File: src/rtl/transaction_control.sv
// Responder side of the main controller's transaction handshake.
// Reads the sender key and both balances from the shared balance memory,
// validates key and amount, writes the new balances back, launches the
// result animation and holds finished_transaction until start drops.
module transaction_control #(
    parameter int DATA_W       = 8,
    parameter int ADDR_W       = 2,
    parameter int ANIM_TIMEOUT = 1023
) (
    input  logic              clock,
    input  logic              reset,
    input  logic              start_transaction,
    input  logic              sender,
    input  logic [DATA_W-1:0] amount,
    input  logic [DATA_W-1:0] key,
    input  logic [DATA_W-1:0] mem_rdata,
    input  logic              anim_done,
    output logic [ADDR_W-1:0] mem_addr,
    output logic [DATA_W-1:0] mem_wdata,
    output logic              mem_we,
    output logic              anim_start,
    output logic [1:0]        status,
    output logic              finished_transaction
);

    localparam int CNT_W = (ANIM_TIMEOUT > 1) ? $clog2(ANIM_TIMEOUT) : 1;
    localparam logic [CNT_W-1:0] CNT_LAST = CNT_W'(ANIM_TIMEOUT - 1);

    localparam logic [3:0] S_IDLE    = 4'd0;
    localparam logic [3:0] S_RD_KEY  = 4'd1;
    localparam logic [3:0] S_RD_SBAL = 4'd2;
    localparam logic [3:0] S_RD_RBAL = 4'd3;
    localparam logic [3:0] S_CHECK   = 4'd4;
    localparam logic [3:0] S_WR_S    = 4'd5;
    localparam logic [3:0] S_WR_R    = 4'd6;
    localparam logic [3:0] S_ANIM    = 4'd7;
    localparam logic [3:0] S_DONE    = 4'd8;

    logic [3:0]        state;
    logic [3:0]        state_nxt;
    logic              sender_q;
    logic [DATA_W-1:0] amount_q;
    logic [DATA_W-1:0] key_q;
    logic [DATA_W-1:0] stored_key;
    logic [DATA_W-1:0] s_bal;
    logic [DATA_W-1:0] r_bal;
    logic [1:0]        status_q;
    logic [1:0]        status_chk;
    logic [CNT_W-1:0]  anim_cnt;

    // Validation priority: bad key, then insufficient funds, then receiver
    // overflow (detected on the carry of a DATA_W+1 bit sum).
    function automatic logic [1:0] check_status(
        input logic [DATA_W-1:0] k,
        input logic [DATA_W-1:0] sk,
        input logic [DATA_W-1:0] amt,
        input logic [DATA_W-1:0] sb,
        input logic [DATA_W-1:0] rb
    );
        logic [DATA_W:0] sum;
        logic [1:0]      res;
        sum = {1'b0, rb} + {1'b0, amt};
        if (k != sk)
            res = 2'b01;
        else if (amt > sb)
            res = 2'b10;
        else if (sum[DATA_W])
            res = 2'b11;
        else
            res = 2'b00;
        return res;
    endfunction

    // In CHECK the receiver balance is still on mem_rdata, so it feeds the check directly.
    assign status_chk = check_status(key_q, stored_key, amount_q, s_bal, mem_rdata);
    assign status     = status_q;

    // Next-state sequencing of the handshake.
    always_comb begin
        state_nxt = state;
        case (state)
            S_IDLE:    if (start_transaction) state_nxt = S_RD_KEY;
            S_RD_KEY:  state_nxt = S_RD_SBAL;
            S_RD_SBAL: state_nxt = S_RD_RBAL;
            S_RD_RBAL: state_nxt = S_CHECK;
            S_CHECK:   state_nxt = (status_chk == 2'b00) ? S_WR_S : S_ANIM;
            S_WR_S:    state_nxt = S_WR_R;
            S_WR_R:    state_nxt = S_ANIM;
            S_ANIM:    if (anim_done || (anim_cnt == CNT_LAST)) state_nxt = S_DONE;
            S_DONE:    if (!start_transaction) state_nxt = S_IDLE;
            default:   state_nxt = S_IDLE;
        endcase
    end

    // State register and animation timeout counter (zero whenever outside ANIM).
    always_ff @(posedge clock) begin
        if (reset) begin
            state    <= S_IDLE;
            anim_cnt <= '0;
        end else begin
            state    <= state_nxt;
            anim_cnt <= (state == S_ANIM) ? anim_cnt + 1'b1 : '0;
        end
    end

    // Capture request fields in IDLE and memory read data as it arrives.
    always_ff @(posedge clock) begin
        if (reset) begin
            sender_q   <= 1'b0;
            amount_q   <= '0;
            key_q      <= '0;
            stored_key <= '0;
            s_bal      <= '0;
            r_bal      <= '0;
            status_q   <= 2'b00;
        end else begin
            case (state)
                S_IDLE: begin
                    if (start_transaction) begin
                        sender_q <= sender;
                        amount_q <= amount;
                        key_q    <= key;
                    end
                end
                S_RD_SBAL: stored_key <= mem_rdata;
                S_RD_RBAL: s_bal      <= mem_rdata;
                S_CHECK: begin
                    r_bal    <= mem_rdata;
                    status_q <= status_chk;
                end
                default: ;
            endcase
        end
    end

    // Moore output decode from state and captured registers.
    always_comb begin
        mem_addr             = '0;
        mem_wdata            = '0;
        mem_we               = 1'b0;
        anim_start           = 1'b0;
        finished_transaction = 1'b0;
        case (state)
            S_RD_KEY:  mem_addr = ADDR_W'(2) + ADDR_W'(sender_q);
            S_RD_SBAL: mem_addr = ADDR_W'(sender_q);
            S_RD_RBAL: mem_addr = ADDR_W'(!sender_q);
            S_WR_S: begin
                mem_we    = 1'b1;
                mem_addr  = ADDR_W'(sender_q);
                mem_wdata = s_bal - amount_q;
            end
            S_WR_R: begin
                mem_we    = 1'b1;
                mem_addr  = ADDR_W'(!sender_q);
                mem_wdata = r_bal + amount_q;
            end
            S_ANIM:    anim_start = (anim_cnt == '0);
            S_DONE:    finished_transaction = 1'b1;
            default: ;
        endcase
    end

endmodule

File: config.mk
export PLATFORM = asap7
export DESIGN_NAME = transaction_control
export DESIGN_NICKNAME = d
export VERILOG_FILES = /design/src/rtl/transaction_control.sv
export SDC_FILE = /design/constraint.sdc
export NUM_CORES = 1
export LEC_CHECK = 0
export BUFFER_PORTS_ARGS = -buffer_cell BUFx2_ASAP7_75t_R
export CORE_UTILIZATION = 50
export CORNER = WC
export CTS_CLUSTER_DIAMETER = 15
export DETAILED_ROUTE_END_ITERATION = 12
export PLACE_DENSITY = 0.69
export SYNTH_ARGS = -nofsm -noshare
export SYNTH_HDL_FRONTEND = slang
export SYNTH_SLANG_ARGS = --single-unit
File: constraint.sdc
# times in ps, capacitances in fF
create_clock -name clock -period 554 [get_ports clock]
set_input_delay 27.7 -clock clock [delete_from_list [all_inputs] [get_ports clock]]
set_output_delay 27.7 -clock clock [all_outputs]
set_load 5 [all_outputs]
==> Yosys cells after proc, flatten, opt, wreduce, memory -nomap -nowiden <==
Cells that the tools add are included.
{ "totals": {"regBits": 57, "latch_bits": 0, "ram_bits": 0, "rom_bits": 0, "inputBits": 29, "out_inout_bits": 15, "elab_cells": 53, "n_memories": 0} }
{ "classes": {"n_addsub": 5, "mul": 0, "div_mod_pow": 0, "magnitude_cmp": 1, "eq_ne": 13, "shift": 0, "muxes": 13, "bitwise_logic": 1, "n_reduce_logical": 11} }
{ "ops": {"columns": ["cell", "n"], "rows": [
  ["4-bit one-hot mux with 9 select lines", 1],
  ["4-bit by 3-bit equality test with 1-bit output, second input constant", 4],
  ["8-bit one-hot mux with 2 select lines", 1],
  ["4-bit two-way mux", 3],
  ["10-bit by 1-bit adder with 10-bit output, second input constant", 1],
  ["10-bit equality test, second input constant", 1],
  ["10-bit zero test", 1],
  ["8-bit by 8-bit adder with 9-bit output", 1],
  ["8-bit adder", 1],
  ["4-bit by 2-bit equality test with 1-bit output, second input constant", 2],
  ["8-bit > comparator", 1],
  ["2-bit two-way mux", 4],
  ["8-bit != test", 1],
  ["2-bit OR reduction", 4],
  ["8-bit subtractor", 1],
  ["2-bit != test, second input constant", 3],
  ["2-bit one-hot mux with 3 select lines", 1],
  ["4-bit by 1-bit equality test with 1-bit output, second input constant", 1],
  ["4-bit equality test, second input constant", 1],
  ["4-bit zero test", 1],
  ["1-bit two-way mux", 3],
  ["3-bit AND reduction", 1],
  ["2-bit by 1-bit adder with 2-bit output, first input constant", 1],
  ["2-bit zero test", 1],
  ["other kinds (4)", 4]
]} }

==> Logic depth before layout (Yosys ltp) <==
Gate-level depths: netlist of run 1.
{ "depth": {"depth_word": 7, "ltp_mapped": 10, "mapped_depth_nobuf": 10} }

==> Worst setup path before layout of run 1 <==
Ideal clock, no wire load.
{ "synth_timing": {"kind": "reg2out", "from": "register amount_q[0]", "to": "output port mem_wdata[7]", "arrival_time_ps": 491.5, "required_time_ps": 526.3, "slack_ps": 34.8, "stages_incl_launch_ff": 11, "path_buffers": 0, "path_cell_list": "DFFHQNx1 > INVx1 > AND2x2 > FAx1 > INVx1 > FAx1 > MAJx2 > MAJx2 > OA21x2 > XNOR2x2 > AO22x1"} }
{ "synth_between": {"elab_chain_len": 2, "word_cells_on_any_way": 3, "classes_between": "add/sub (2); mux (1)"} }
{ "synth_rtl": {"columns": ["item", "line_no", "text"], "rows": [
  ["start, declared", "42", "logic [DATA_W-1:0] amount_q;"],
  ["start signal, assigned", "121", "amount_q <= amount;"],
  ["8-bit adder or 8-bit subtractor (tied branches)", "155, 150", null],
  ["8-bit one-hot mux with 2 select lines *", "143", "case (state)"],
  ["end, declared", "19", "output logic [DATA_W-1:0] mem_wdata,"]
]} }
Mark *: on every way between the ends. The rest lies on a longest branch, timed or not.

==> Worst setup path after layout of run 1 <==
Same ends and word-level chain as after synthesis.

==> flow_metrics.py, run 1 <==
metrics = {
    "run_status": {
        "status": "finished with violations",
        "violations": "setup timing",
    },
    "route": {
        "dr.first_iter.drc_count": 88,
        "routedWlPerCell_um": 1.73,
        "vias": 3617,
        "route.detailed.drc": 0,
        "wl_um": 938,
        "first_pass_iters": 4,
        "antenna_left": 0,
        "viasPerCell": 6.67,
    },
    "setup_path": {
        "rr_worst_depth": 14,
        "regToRegSetupSlack_ps": -11,
        "critPathSlowestCell": "DFFHQNx1",
        "cp.required_ps": 526,
        "path_buf_inv": 3,
        "crit_cells": 11,
        "crit_path_start_kind": "flop",
        "cpPeakStageDelay_ps": 87,
        "crit_fanout": 2,
        "crit_path_end_kind": "primary output",
        "critical_path_class": "flop to primary output",
        "path_delay_family": "adder cells",
        "worstPathCellList": "INVx1 -> AND2x2 -> FAx1 -> INVx1 -> FAx1 -> MAJx2 -> MAJx2 -> OA21x2 -> XNOR2x2 -> AO22x1 -> BUFx3",
        "cp.arrival_ps": 591,
    },
    "power": {
        "leakagePower_nw": 758,
        "p_per_area_nw_per_um2": 8300,
        "ir_drop_mv": 2.42,
        "p_total_mw": 0.495,
    },
    "grt": {
        "grt_max_degree": 44,
        "grtUsageTotal": 0.0792,
        "grt_pass1_wl_um": 1530,
        "grt_pass1_vias": 3409,
        "grt-ovfl-total": 0,
    },
    "worst_hold_path": {
        "hold_class": "input port to flop",
        "hold_path_depth": 4,
    },
    "synthesis": {
        "synth_nets": 441,
        "synth_cell_types": 38,
        "ys_ff_latch": 57,
        "asyncSetResetFlopFracSynth": 0,
        "ys_top_cells_by_area": "DFFHQNx1, OA211x2, NAND2x1",
        "postSynthCellCount": 408,
        "yosys.area.top_type": "DFFHQNx1",
        "ys.flop_type": "DFFHQNx1",
        "synth_seq_area_share": 0.316,
        "ys_warn_count": 1,
        "netlist_area_um2": 52.6,
        "syn_avg_cell_area_um2": 0.129,
        "netlist.area_leader.share": 0.316,
    },
    "placement": {
        "dpl_cell_area_um2": 53.6,
        "place_hpwl_um": 642,
        "io_buffers": 43,
        "gp_congestion": 0.562,
    },
    "timing": {
        "max_slew_margin": 0.354,
        "fin_skew_ps": 8.48,
        "rsz0062_at_grt": "yes",
        "slew_violations": 0,
        "setup_slack_ps": -64.3,
        "min_period_ps": 618,
        "max_freq_mhz": 1620,
        "finalSetupViolCount": 9,
        "finalCritPeriodShare": 1.12,
        "hold_viol": 0,
        "worstMarginPinSlew_ps": 207,
    },
    "clock_network": {
        "h-tree-depth": 3,
        "cts_tree": "done",
        "clock_latency_ps": 93,
        "numCtsBuffers": 9,
        "clk_pin_slew_ps": 43,
        "clockRootBuffer": "BUFx2",
        "ctsLongestPathBuffers": 2,
        "clock_sinks": 57,
    },
    "floorplanning": {
        "fp-row-count": 37,
        "core_area_um2": 102,
        "die-area_um2": 150,
        "floorplan.die.height_um": 12.3,
        "ios": 44,
        "start_util": 0.516,
        "die_x_um": 12.3,
    },
    "finish": {
        "stdcell_area_um2": 59.6,
        "area_delta_synth_final_pct": 13.5,
        "n_antenna_cell": 0,
        "post_route_cells_drive_above_1_share": 0.538,
        "layout.nets": 496,
    },
    "job": {
        "max_cap_viol_count": 0,
    },
}
==> Yosys cell counts (10+ instances only) <==
cell and n:
AND2x2 14, AND3x1 14, AO21x1 12, AO22x1 10, BUFx2 58, DFFHQNx1 57, INVx1 26, MAJx2 10
NAND2x1 49, OA211x2 45, OR3x1 10, XNOR2x2 18, XOR2x2 18
==> area by class of cell <==
class | count | area, um^2
fill | 533 | 42.3
multi-input combinational | 258 | 29.8
sequential | 57 | 16.6
timing repair buffer | 110 | 8.18
tap | 74 | 2.16
clock buffer | 16 | 1.69
inverter | 27 | 1.20
==> logic make-up (layout without fill, tap and decap cells) <==
logic type                 after synthesis  in the layout  share of synthesized area
AOI/OAI and AO/OA                       93             93                      0.214
xor gates and xnor gates                38             38                      0.116
adders and majority gates               14             14                     0.0405
buffers and inverters                   93            153                      0.117
DFF                                     57             57                      0.316
and+or+nand+nor                        113            113                      0.196
==> state kept, by name, indices dropped and copies added (netlist names) <==
name	flops
key_q	8
s_bal	8
status	2
anim_cnt	10
stored_key	8
amount_q	8
state	4
r_bal	8
sender_q	1
==> where the power goes <==
part | internal [mW] | switching [mW] | total (mW) | leakage, nW
clock | 0.0403 | 0.0345 | 0.0748 | 28.3
combinational | 0.151 | 0.105 | 0.256 | 580
sequential | 0.135 | 0.0291 | 0.164 | 150
==> layout by cell type, fill, tap and decap left out, types with 2 or more instances in the layout <==
cell      Yosys  routed
AND2x2       14      14
AND3x1       14      14
AND4x1        6       6
AO211x2       2       2
AO21x1       12      12
AO221x1       3       3
AO22x1       10      10
AO32x1        2       2
AOI21x1       3       3
BUFx10        0       4
BUFx2        58     115
BUFx3         7       6
DFFHQNx1     57      57
FAx1          4       4
INVx1        26      26
MAJx2        10      10
NAND2x1      49      49
NOR2x1        3       3
OA211x2      45      45
OA21x2        5       5
OA22x2        3       3
OA31x2        2       2
OAI21x1       3       3
OR2x2         5       5
OR3x1        10      10
OR4x1         7       7
XNOR2x1       2       2
XNOR2x2      18      18
XOR2x2       18      18
==> path summary, 6_finish.rpt <==
check,startpoint,to
worst max-delay path,amount_q[0],mem_wdata[7]
worst min-delay path,reset,state[3]
worst max register to register,amount_q[0],status[1]
worst min register to register,status[1],status[1]
==> per-layer routing <==
layer / global-route usage / routed length (um) / share of wire
M3: 0.147 / 433 / 0.46
M4: 0.0246 / 80 / 0.085
M2: 0.188 / 397 / 0.42
M7: 0 / 0 / 0
M6: 0 / 0 / 0
M5: 0.0285 / 26 / 0.028
==> worst reg2reg max path: stages, from the launching register on <==
cell	delay, ps
DFFHQNx1	87
INVx1	20
BUFx2	31
BUFx2	27
BUFx2	27
BUFx2	28
BUFx2	27
BUFx2	27
BUFx2	27
BUFx3	28
OA211x2	53
OA22x2	41
OA211x2	54
OR3x1	44
AO32x1	44
==> per-stage QoR <==
stage,utilization,TNS (ps),worst slack (ps),hold slack (ps),instances
6_report,0.585,-240,-64.3,9.12,542
5_1_grt,0.585,-424,-89.2,0.757,542
4_1_cts,0.579,-268,-65.7,1.28,533
3_5_place_dp,0.525,0,23.7,72.1,468
3_3_place_gp,0.525,0,24.9,71.1,468
2_1_floorplan,-,0,34.8,65.5,408
==> timing repair <==
action,4_1_cts,5_1_grt
hold buffers,37,6
pin swaps,9,4
hold endpoints to repair,46,6
setup buffers,14,4
gates resized for setup,10,0
endpoints found under the setup margin,5,10
Power figures use the tool's default switching activity.
==> inputs of run 2 (changes only) <==
Settings changed: ABC_AREA set to 1.
==> run 2 against run 1 <==
  * The flow still finishes with violations (setup timing)
  * Setup slack improved by 30 ps
  * Die area is 3.3% higher
  * Critical path depth unchanged
  * Sequential cell count unchanged
  * Clock-buffer cell count decreased by 3
  * Highest routed layer unchanged
  * Largest cell class unchanged
  * Non-clock buffer count grew 2
  * Routed wire length up 3.8%
  * Combinational power up 5%
  * Worst hold slack gained 2.4 ps
  * Global-route usage increased by 0.15 points
  * First-iteration DRC count fell by 52%
  * Area after synthesis is 3.9% higher
==> flow_metrics.py, run 2 <==
metrics = {
    "grt": {
        "grtUsageTotal": 0.0807,
        "grt_pass1_vias": 3577,
        "grt_max_degree": 35,
        "grt-ovfl-total": 0,
        "grt_pass1_wl_um": 1590,
    },
    "timing": {
        "fin_skew_ps": 9.22,
        "rsz0062_at_grt": "yes",
        "setup_slack_ps": -34.2,
        "max_freq_mhz": 1700,
        "setup_tns_ps": -111,
        "finalSetupViolCount": 4,
        "hold_viol": 0,
        "worstMarginPinSlew_ps": 232,
        "min_period_ps": 588,
        "max_slew_margin": 0.274,
        "whs_ps": 11.5,
        "slew_violations": 0,
        "finalCritPeriodShare": 1.06,
    },
    "setup_path": {
        "crit_path_frequent_cell": "INVx1",
        "crit_path_start_kind": "flop",
        "critical_path_class": "flop to primary output",
        "cp.arrival_ps": 561,
        "path_delay_family": "buffers and inverters",
        "crit_path_end_kind": "primary output",
        "regToRegSetupSlack_ps": 52,
        "rr_worst_depth": 14,
        "critPathSlowestCell": "DFFHQNx1",
        "crit_fanout": 2,
        "reg2reg_from": "s_bal[0]",
        "cpPeakStageDelay_ps": 89,
        "worstPathCellList": "INVx1 -> NOR2x1 -> FAx1 -> INVx1 -> FAx1 -> INVx1 -> NOR2x1 -> AO21x1 -> OR2x2 -> AO32x1 -> BUFx3",
        "path_buf_inv": 4,
        "r2r_end": "state[1]",
        "cp.required_ps": 526,
    },
    "synthesis": {
        "syn_avg_cell_area_um2": 0.121,
        "synth_cell_types": 39,
        "postSynthCellCount": 452,
        "yosysMostFrequentCell": "INVx1",
        "netlist.area_leader.share": 0.304,
        "ys_top_cells_by_area": "DFFHQNx1, NAND2x1, XOR2x2",
        "yosys.area.top_type": "DFFHQNx1",
        "synth_nets": 485,
        "ys.flop_type": "DFFHQNx1",
        "synth_common_cells": "INVx1, DFFHQNx1, NAND2x1",
        "ys_ff_latch": 57,
        "synth_seq_area_share": 0.304,
        "ys_warn_count": 1,
        "asyncSetResetFlopFracSynth": 0,
        "netlist_area_um2": 54.6,
    },
    "placement": {
        "placed_cells": 530,
        "gp_congestion": 0.558,
        "io_buffers": 43,
        "place_hpwl_um": 732,
    },
    "worst_hold_path": {
        "hold_path_depth": 4,
        "hold_class": "input port to flop",
        "holdPathEnd": "r_bal[5]",
        "min-delay-start": "mem_rdata[5]",
    },
    "power": {
        "p_total_mw": 0.495,
        "leakagePower_nw": 792,
        "p_per_area_nw_per_um2": 7900,
        "ir_drop_mv": 3.10,
    },
    "floorplanning": {
        "core_area_um2": 107,
        "ios": 44,
        "start_util": 0.511,
        "die_x_um": 12.5,
        "fp-row-count": 38,
        "floorplan.die.height_um": 12.5,
        "die-area_um2": 155,
    },
    "finish": {
        "area_delta_synth_final_pct": 14.6,
        "regMostFlops": "anim_cnt",
        "layout.nets": 562,
        "n_antenna_cell": 0,
        "fin_util": 0.585,
        "finalNonFillerCells": 609,
        "mostFrequentLayoutCells": "BUFx2, INVx1, DFFHQNx1",
        "post_route_cells_drive_above_1_share": 0.450,
        "final_common_cell": "BUFx2",
        "largest_register_ffs": 10,
    },
    "clock_network": {
        "clock_sinks": 57,
        "clk_pin_slew_ps": 46,
        "ctsLongestPathBuffers": 2,
        "clock_latency_ps": 93,
        "h-tree-depth": 3,
        "clockRootBuffer": "BUFx2",
        "numCtsBuffers": 9,
        "cts_tree": "done",
    },
    "route": {
        "antenna_left": 0,
        "first_pass_iters": 3,
        "route.detailed.drc": 0,
        "viasPerCell": 6.10,
        "dr.first_iter.drc_count": 42,
        "vias": 3714,
        "routedWlPerCell_um": 1.60,
        "wl_um": 974,
    },
    "run_status": {
        "status": "finished with violations",
        "violations": "setup timing",
    },
    "job": {
        "max_cap_viol_count": 0,
    },
}
[run 2: changes by cell type after synthesis, sizes merged, moves of 8 or more]
cell and delta:
NOR2 +32, OAI21 +9, INV +40, MAJ -8, AOI21 +18, OA21 +17
AO22 -8, XNOR2 -12, OR3 -9, AO21 +9, BUF -20, XOR2 +8
OA211 -21
[run 2: cell type report]
class	count	area (um^2)
Multi-Input combinational cell	282	31.2
Sequential cell	57	16.6
Timing Repair Buffer	112	8.30
Tap cell	76	2.22
Clock inverter	2	0.146
Clock buffer	13	1.08
Fill cell	589	44.3
Inverter	67	3.09
[run 2: layer usage]
metal	global-route usage	vias to the layer above	routed length, um
M1	-	1573	-
M3	0.158	135	471
M5	0.0310	0	38
M4	0.0239	37	57
M2	0.182	1969	407
M6	0	0	0
M7	0	-	0
[run 2: worst reg2reg max path: stages (launching register included)]
cell,delay [ps]
DFFHQNx1,88
INVx1,24
NOR2x1,23
FAx1,39
INVx1,36
OA21x2,41
OAI21x1,18
BUFx3,35
BUFx2,30
AOI21x1,31
NOR2x1,25
AOI21x1,22
OAI21x1,18
AOI21x1,21
BUFx2,32
[run 2: repair_timing]
item	4_1_cts	5_1_grt
hold buffers	30	21
endpoints found under the hold margin	33	24
pin swaps	6	4
setup buffers	10	3
endpoints found under the setup margin	5	6
resized for setup	6	2
[run 2: cells by family after synthesis]
| kind of cell | Yosys count | synth area share |
|---|---|---|
| XOR/XNOR | 34 | 0.101 |
| buffers and inverters | 113 | 0.126 |
| adder cells (fa/ha/maj) | 6 | 0.0197 |
| AND/OR/NAND/NOR | 132 | 0.228 |
| flip-flops | 57 | 0.304 |
| AO/OA/AOI/OAI | 110 | 0.221 |
[run 2: worst max-delay path by stage]
stage                 from      endpoint  slack, ps  cells after the start
2_1_floorplan  amount_q[1]  mem_wdata[5]         72                     10
3_3_place_gp   amount_q[0]  mem_wdata[6]         44                     10
3_5_place_dp   amount_q[0]  mem_wdata[5]         35                     10
4_1_cts           s_bal[0]  mem_wdata[5]        -39                     11
5_1_grt           s_bal[0]  mem_wdata[5]        -63                     11
6_report          s_bal[0]  mem_wdata[5]        -34                     11
[run 2: through the flow]
stage / setup WS, ps / area (um^2)
2_1_floorplan: 71.7 / 54.6
3_3_place_gp: 44.0 / 56.6
3_5_place_dp: 35.3 / 56.6
4_1_cts: -39.3 / 60.8
5_1_grt: -62.8 / 62.6
6_report: -34.2 / 62.6
[run 2: where the power goes]
part	internal, mW	total [mW]	leakage (nW)	switching, mW
Sequential	0.138	0.169	150	0.0316
Clock	0.0229	0.0566	17.2	0.0338
Combinational	0.142	0.269	625	0.126
==> inputs of run 3 (changes only) <==
Settings changed: PLACE_DENSITY 0.69 to 0.72.
Clock period 554 ps to 494 ps, I/O delays scaled along.
==> run 3 against run 2 <==
  * The run still ends with setup timing unresolved
  * Critical path depth stayed put
  * Worst hold slack worse by 0.75 ps
  * Clock skew increased by 2.0 ps
  * Routed wire length is the same
  * Die area unchanged
  * Final area grew 3.5%
  * Largest power group unchanged
  * Via count is 3.4% higher
  * Register-to-register slack got worse by 27 ps
  * Sequential share of layout area decreased by 0.86 points
==> flow_metrics.py, run 3 (synthesis results as in run 2) <==
metrics = {
    "run_status": {
        "status": "finished with violations",
        "violations": "setup timing",
    },
    "clock_network": {
        "cts_tree": "done",
        "ctsLongestPathBuffers": 2,
        "h-tree-depth": 3,
        "clock_latency_ps": 96,
        "numCtsBuffers": 9,
        "clk_pin_slew_ps": 57,
        "clock_sinks": 57,
        "clockRootBuffer": "BUFx2",
    },
    "setup_path": {
        "reg2reg_from": "s_bal[0]",
        "crit_fanout": 2,
        "path_buf_inv": 4,
        "cp.arrival_ps": 564,
        "rr_worst_depth": 13,
        "critPathSlowestCell": "DFFHQNx1",
        "cp.required_ps": 469,
        "critical_path_class": "flop to primary output",
        "crit_path_start_kind": "flop",
        "crit_path_end_kind": "primary output",
        "regToRegSetupSlack_ps": 25,
        "worstPathCellList": "INVx1 -> NOR2x1 -> FAx1 -> INVx1 -> FAx1 -> INVx1 -> NOR2x1 -> AO21x1 -> OR2x2 -> AO32x1 -> BUFx3",
        "r2r_end": "state[1]",
        "crit_path_frequent_cell": "INVx1",
        "cpPeakStageDelay_ps": 91,
        "path_delay_family": "buffers and inverters",
    },
    "power": {
        "leakagePower_nw": 843,
        "power.switching_mw": 0.221,
        "swShare": 0.349,
        "internal_power_mw": 0.411,
        "ir_drop_mv": 3.70,
        "p_total_mw": 0.634,
        "p_per_area_nw_per_um2": 9780,
        "pwr-share-comb": 0.480,
        "clkPwrFrac": 0.223,
        "seq_power_share": 0.297,
    },
    "timing": {
        "hold_viol": 0,
        "fin_skew_ps": 11.2,
        "slew_violations": 0,
        "finalCritPeriodShare": 1.19,
        "rsz0062_at_grt": "yes",
        "min_period_ps": 589,
        "max_slew_margin": 0.522,
        "worstMarginPinSlew_ps": 153,
        "whs_ps": 10.7,
        "max_freq_mhz": 1700,
        "finalSetupViolCount": 6,
        "setup_slack_ps": -94.9,
    },
    "route": {
        "antenna_left": 0,
        "wl_m4_um": 58,
        "dr.first_iter.drc_count": 45,
        "m3_length_um": 468,
        "drt-m2-wl_um": 406,
        "routedWlPerCell_um": 1.59,
        "vias": 3839,
        "wl_um": 974,
        "viasPerCell": 6.25,
        "route.detailed.drc": 0,
        "top_layer": "M5",
        "first_pass_iters": 2,
    },
    "grt": {
        "grt_pass1_vias": 3776,
        "grtUsageTotal": 0.0812,
        "grt-ovfl-total": 0,
        "grt_pass1_wl_um": 1630,
        "grt_max_degree": 34,
    },
    "job": {
        "max_cap_viol_count": 0,
    },
    "worst_hold_path": {
        "hold_class": "input port to flop",
        "holdPathEnd": "state[2]",
        "min-delay-start": "anim_done",
        "hold_path_depth": 5,
    },
    "finish": {
        "n_antenna_cell": 0,
        "finalNonFillerCells": 614,
        "area_delta_synth_final_pct": 18.6,
        "post_route_cells_drive_above_1_share": 0.457,
        "layout.nets": 566,
        "mostFrequentLayoutCells": "BUFx2, INVx1, DFFHQNx1",
        "regMostFlops": "anim_cnt",
        "final_common_cell": "BUFx2",
        "largest_register_ffs": 10,
        "nFillCells": 587,
    },
    "placement": {
        "preCtsSetupSlack_ps": 4.71,
        "placed_cells": 539,
        "place_hpwl_um": 737,
        "io_buffers": 43,
        "gp_congestion": 0.554,
    },
    "floorplanning": {
        "die_x_um": 12.5,
        "fp-row-count": 38,
        "ios": 44,
        "start_util": 0.511,
        "core_area_um2": 107,
        "die-area_um2": 155,
        "floorplan.die.height_um": 12.5,
    },
}
## run 3: cell types whose count changed in the layout (fill, tap and decap cells not counted), sizes merged
cell,before,now
BUF,125,131
INV,69,68
## run 3: metrics by stage
stage / setup TNS, ps / area [um^2] / util
floorplan: 0 / 54.6 / -
global placement: 0 / 57.3 / 0.536
detailed placement: 0 / 57.3 / 0.536
CTS: -438 / 64.4 / 0.602
global route: -582 / 64.8 / 0.606
finish: -397 / 64.8 / 0.606
## run 3: what timing repair did
action	4_1_cts	5_1_grt
pin swaps	4	4
cloned	0	0
endpoints found under the setup margin	9	9
gates resized for setup	8	1
hold endpoints to repair	36	6
setup buffers	7	2
hold buffers	47	5
## run 3: routing by layer
metal / vias to the layer above / global-route usage
M5: 0 / 0.0302
M1: 1582 / -
M7: - / 0
M4: 41 / 0.0211
M2: 2075 / 0.183
M6: 0 / 0
M3: 141 / 0.162
## run 3: layout make-up
cell class,count,area [um^2],area share
well taps,76,2.22,0.0342
clock buffers,15,2.96,0.0457
flip-flops and latches,57,16.7,0.257
clock inverters,1,0.0729,0.00112
repair buffers,116,8.68,0.134
inverters,67,3.09,0.0477
multi-input cells,282,31.1,0.481
## run 3: worst reg2reg max path, delay by kind of cell (launching register included)
| kind | cells | stage delay [ps] |
|---|---|---|
| buf+inv | 4 | 125 |
| compound gates | 6 | 149 |
| flops | 1 | 90 |
| fa+ha+maj | 1 | 38 |
| simple gates | 2 | 49 |
## run 3: power by group through the flow
stage,combinational [mW],sequential [mW],clock [mW]
floorplan,0.291,0.181,0
global placement,0.286,0.193,0
detailed placement,0.290,0.193,0
finish,0.304,0.188,0.141
CTS,0.304,0.188,0.141
global route,0.319,0.191,0.145
## run 3: worst max path at each step
stage	to	from	cells past startpoint
floorplan	mem_wdata[5]	amount_q[1]	10
global placement	mem_wdata[5]	s_bal[0]	11
detailed placement	mem_wdata[5]	s_bal[0]	11
CTS	mem_wdata[5]	s_bal[0]	11
global route	mem_wdata[5]	s_bal[0]	11
finish	mem_wdata[5]	s_bal[0]	11
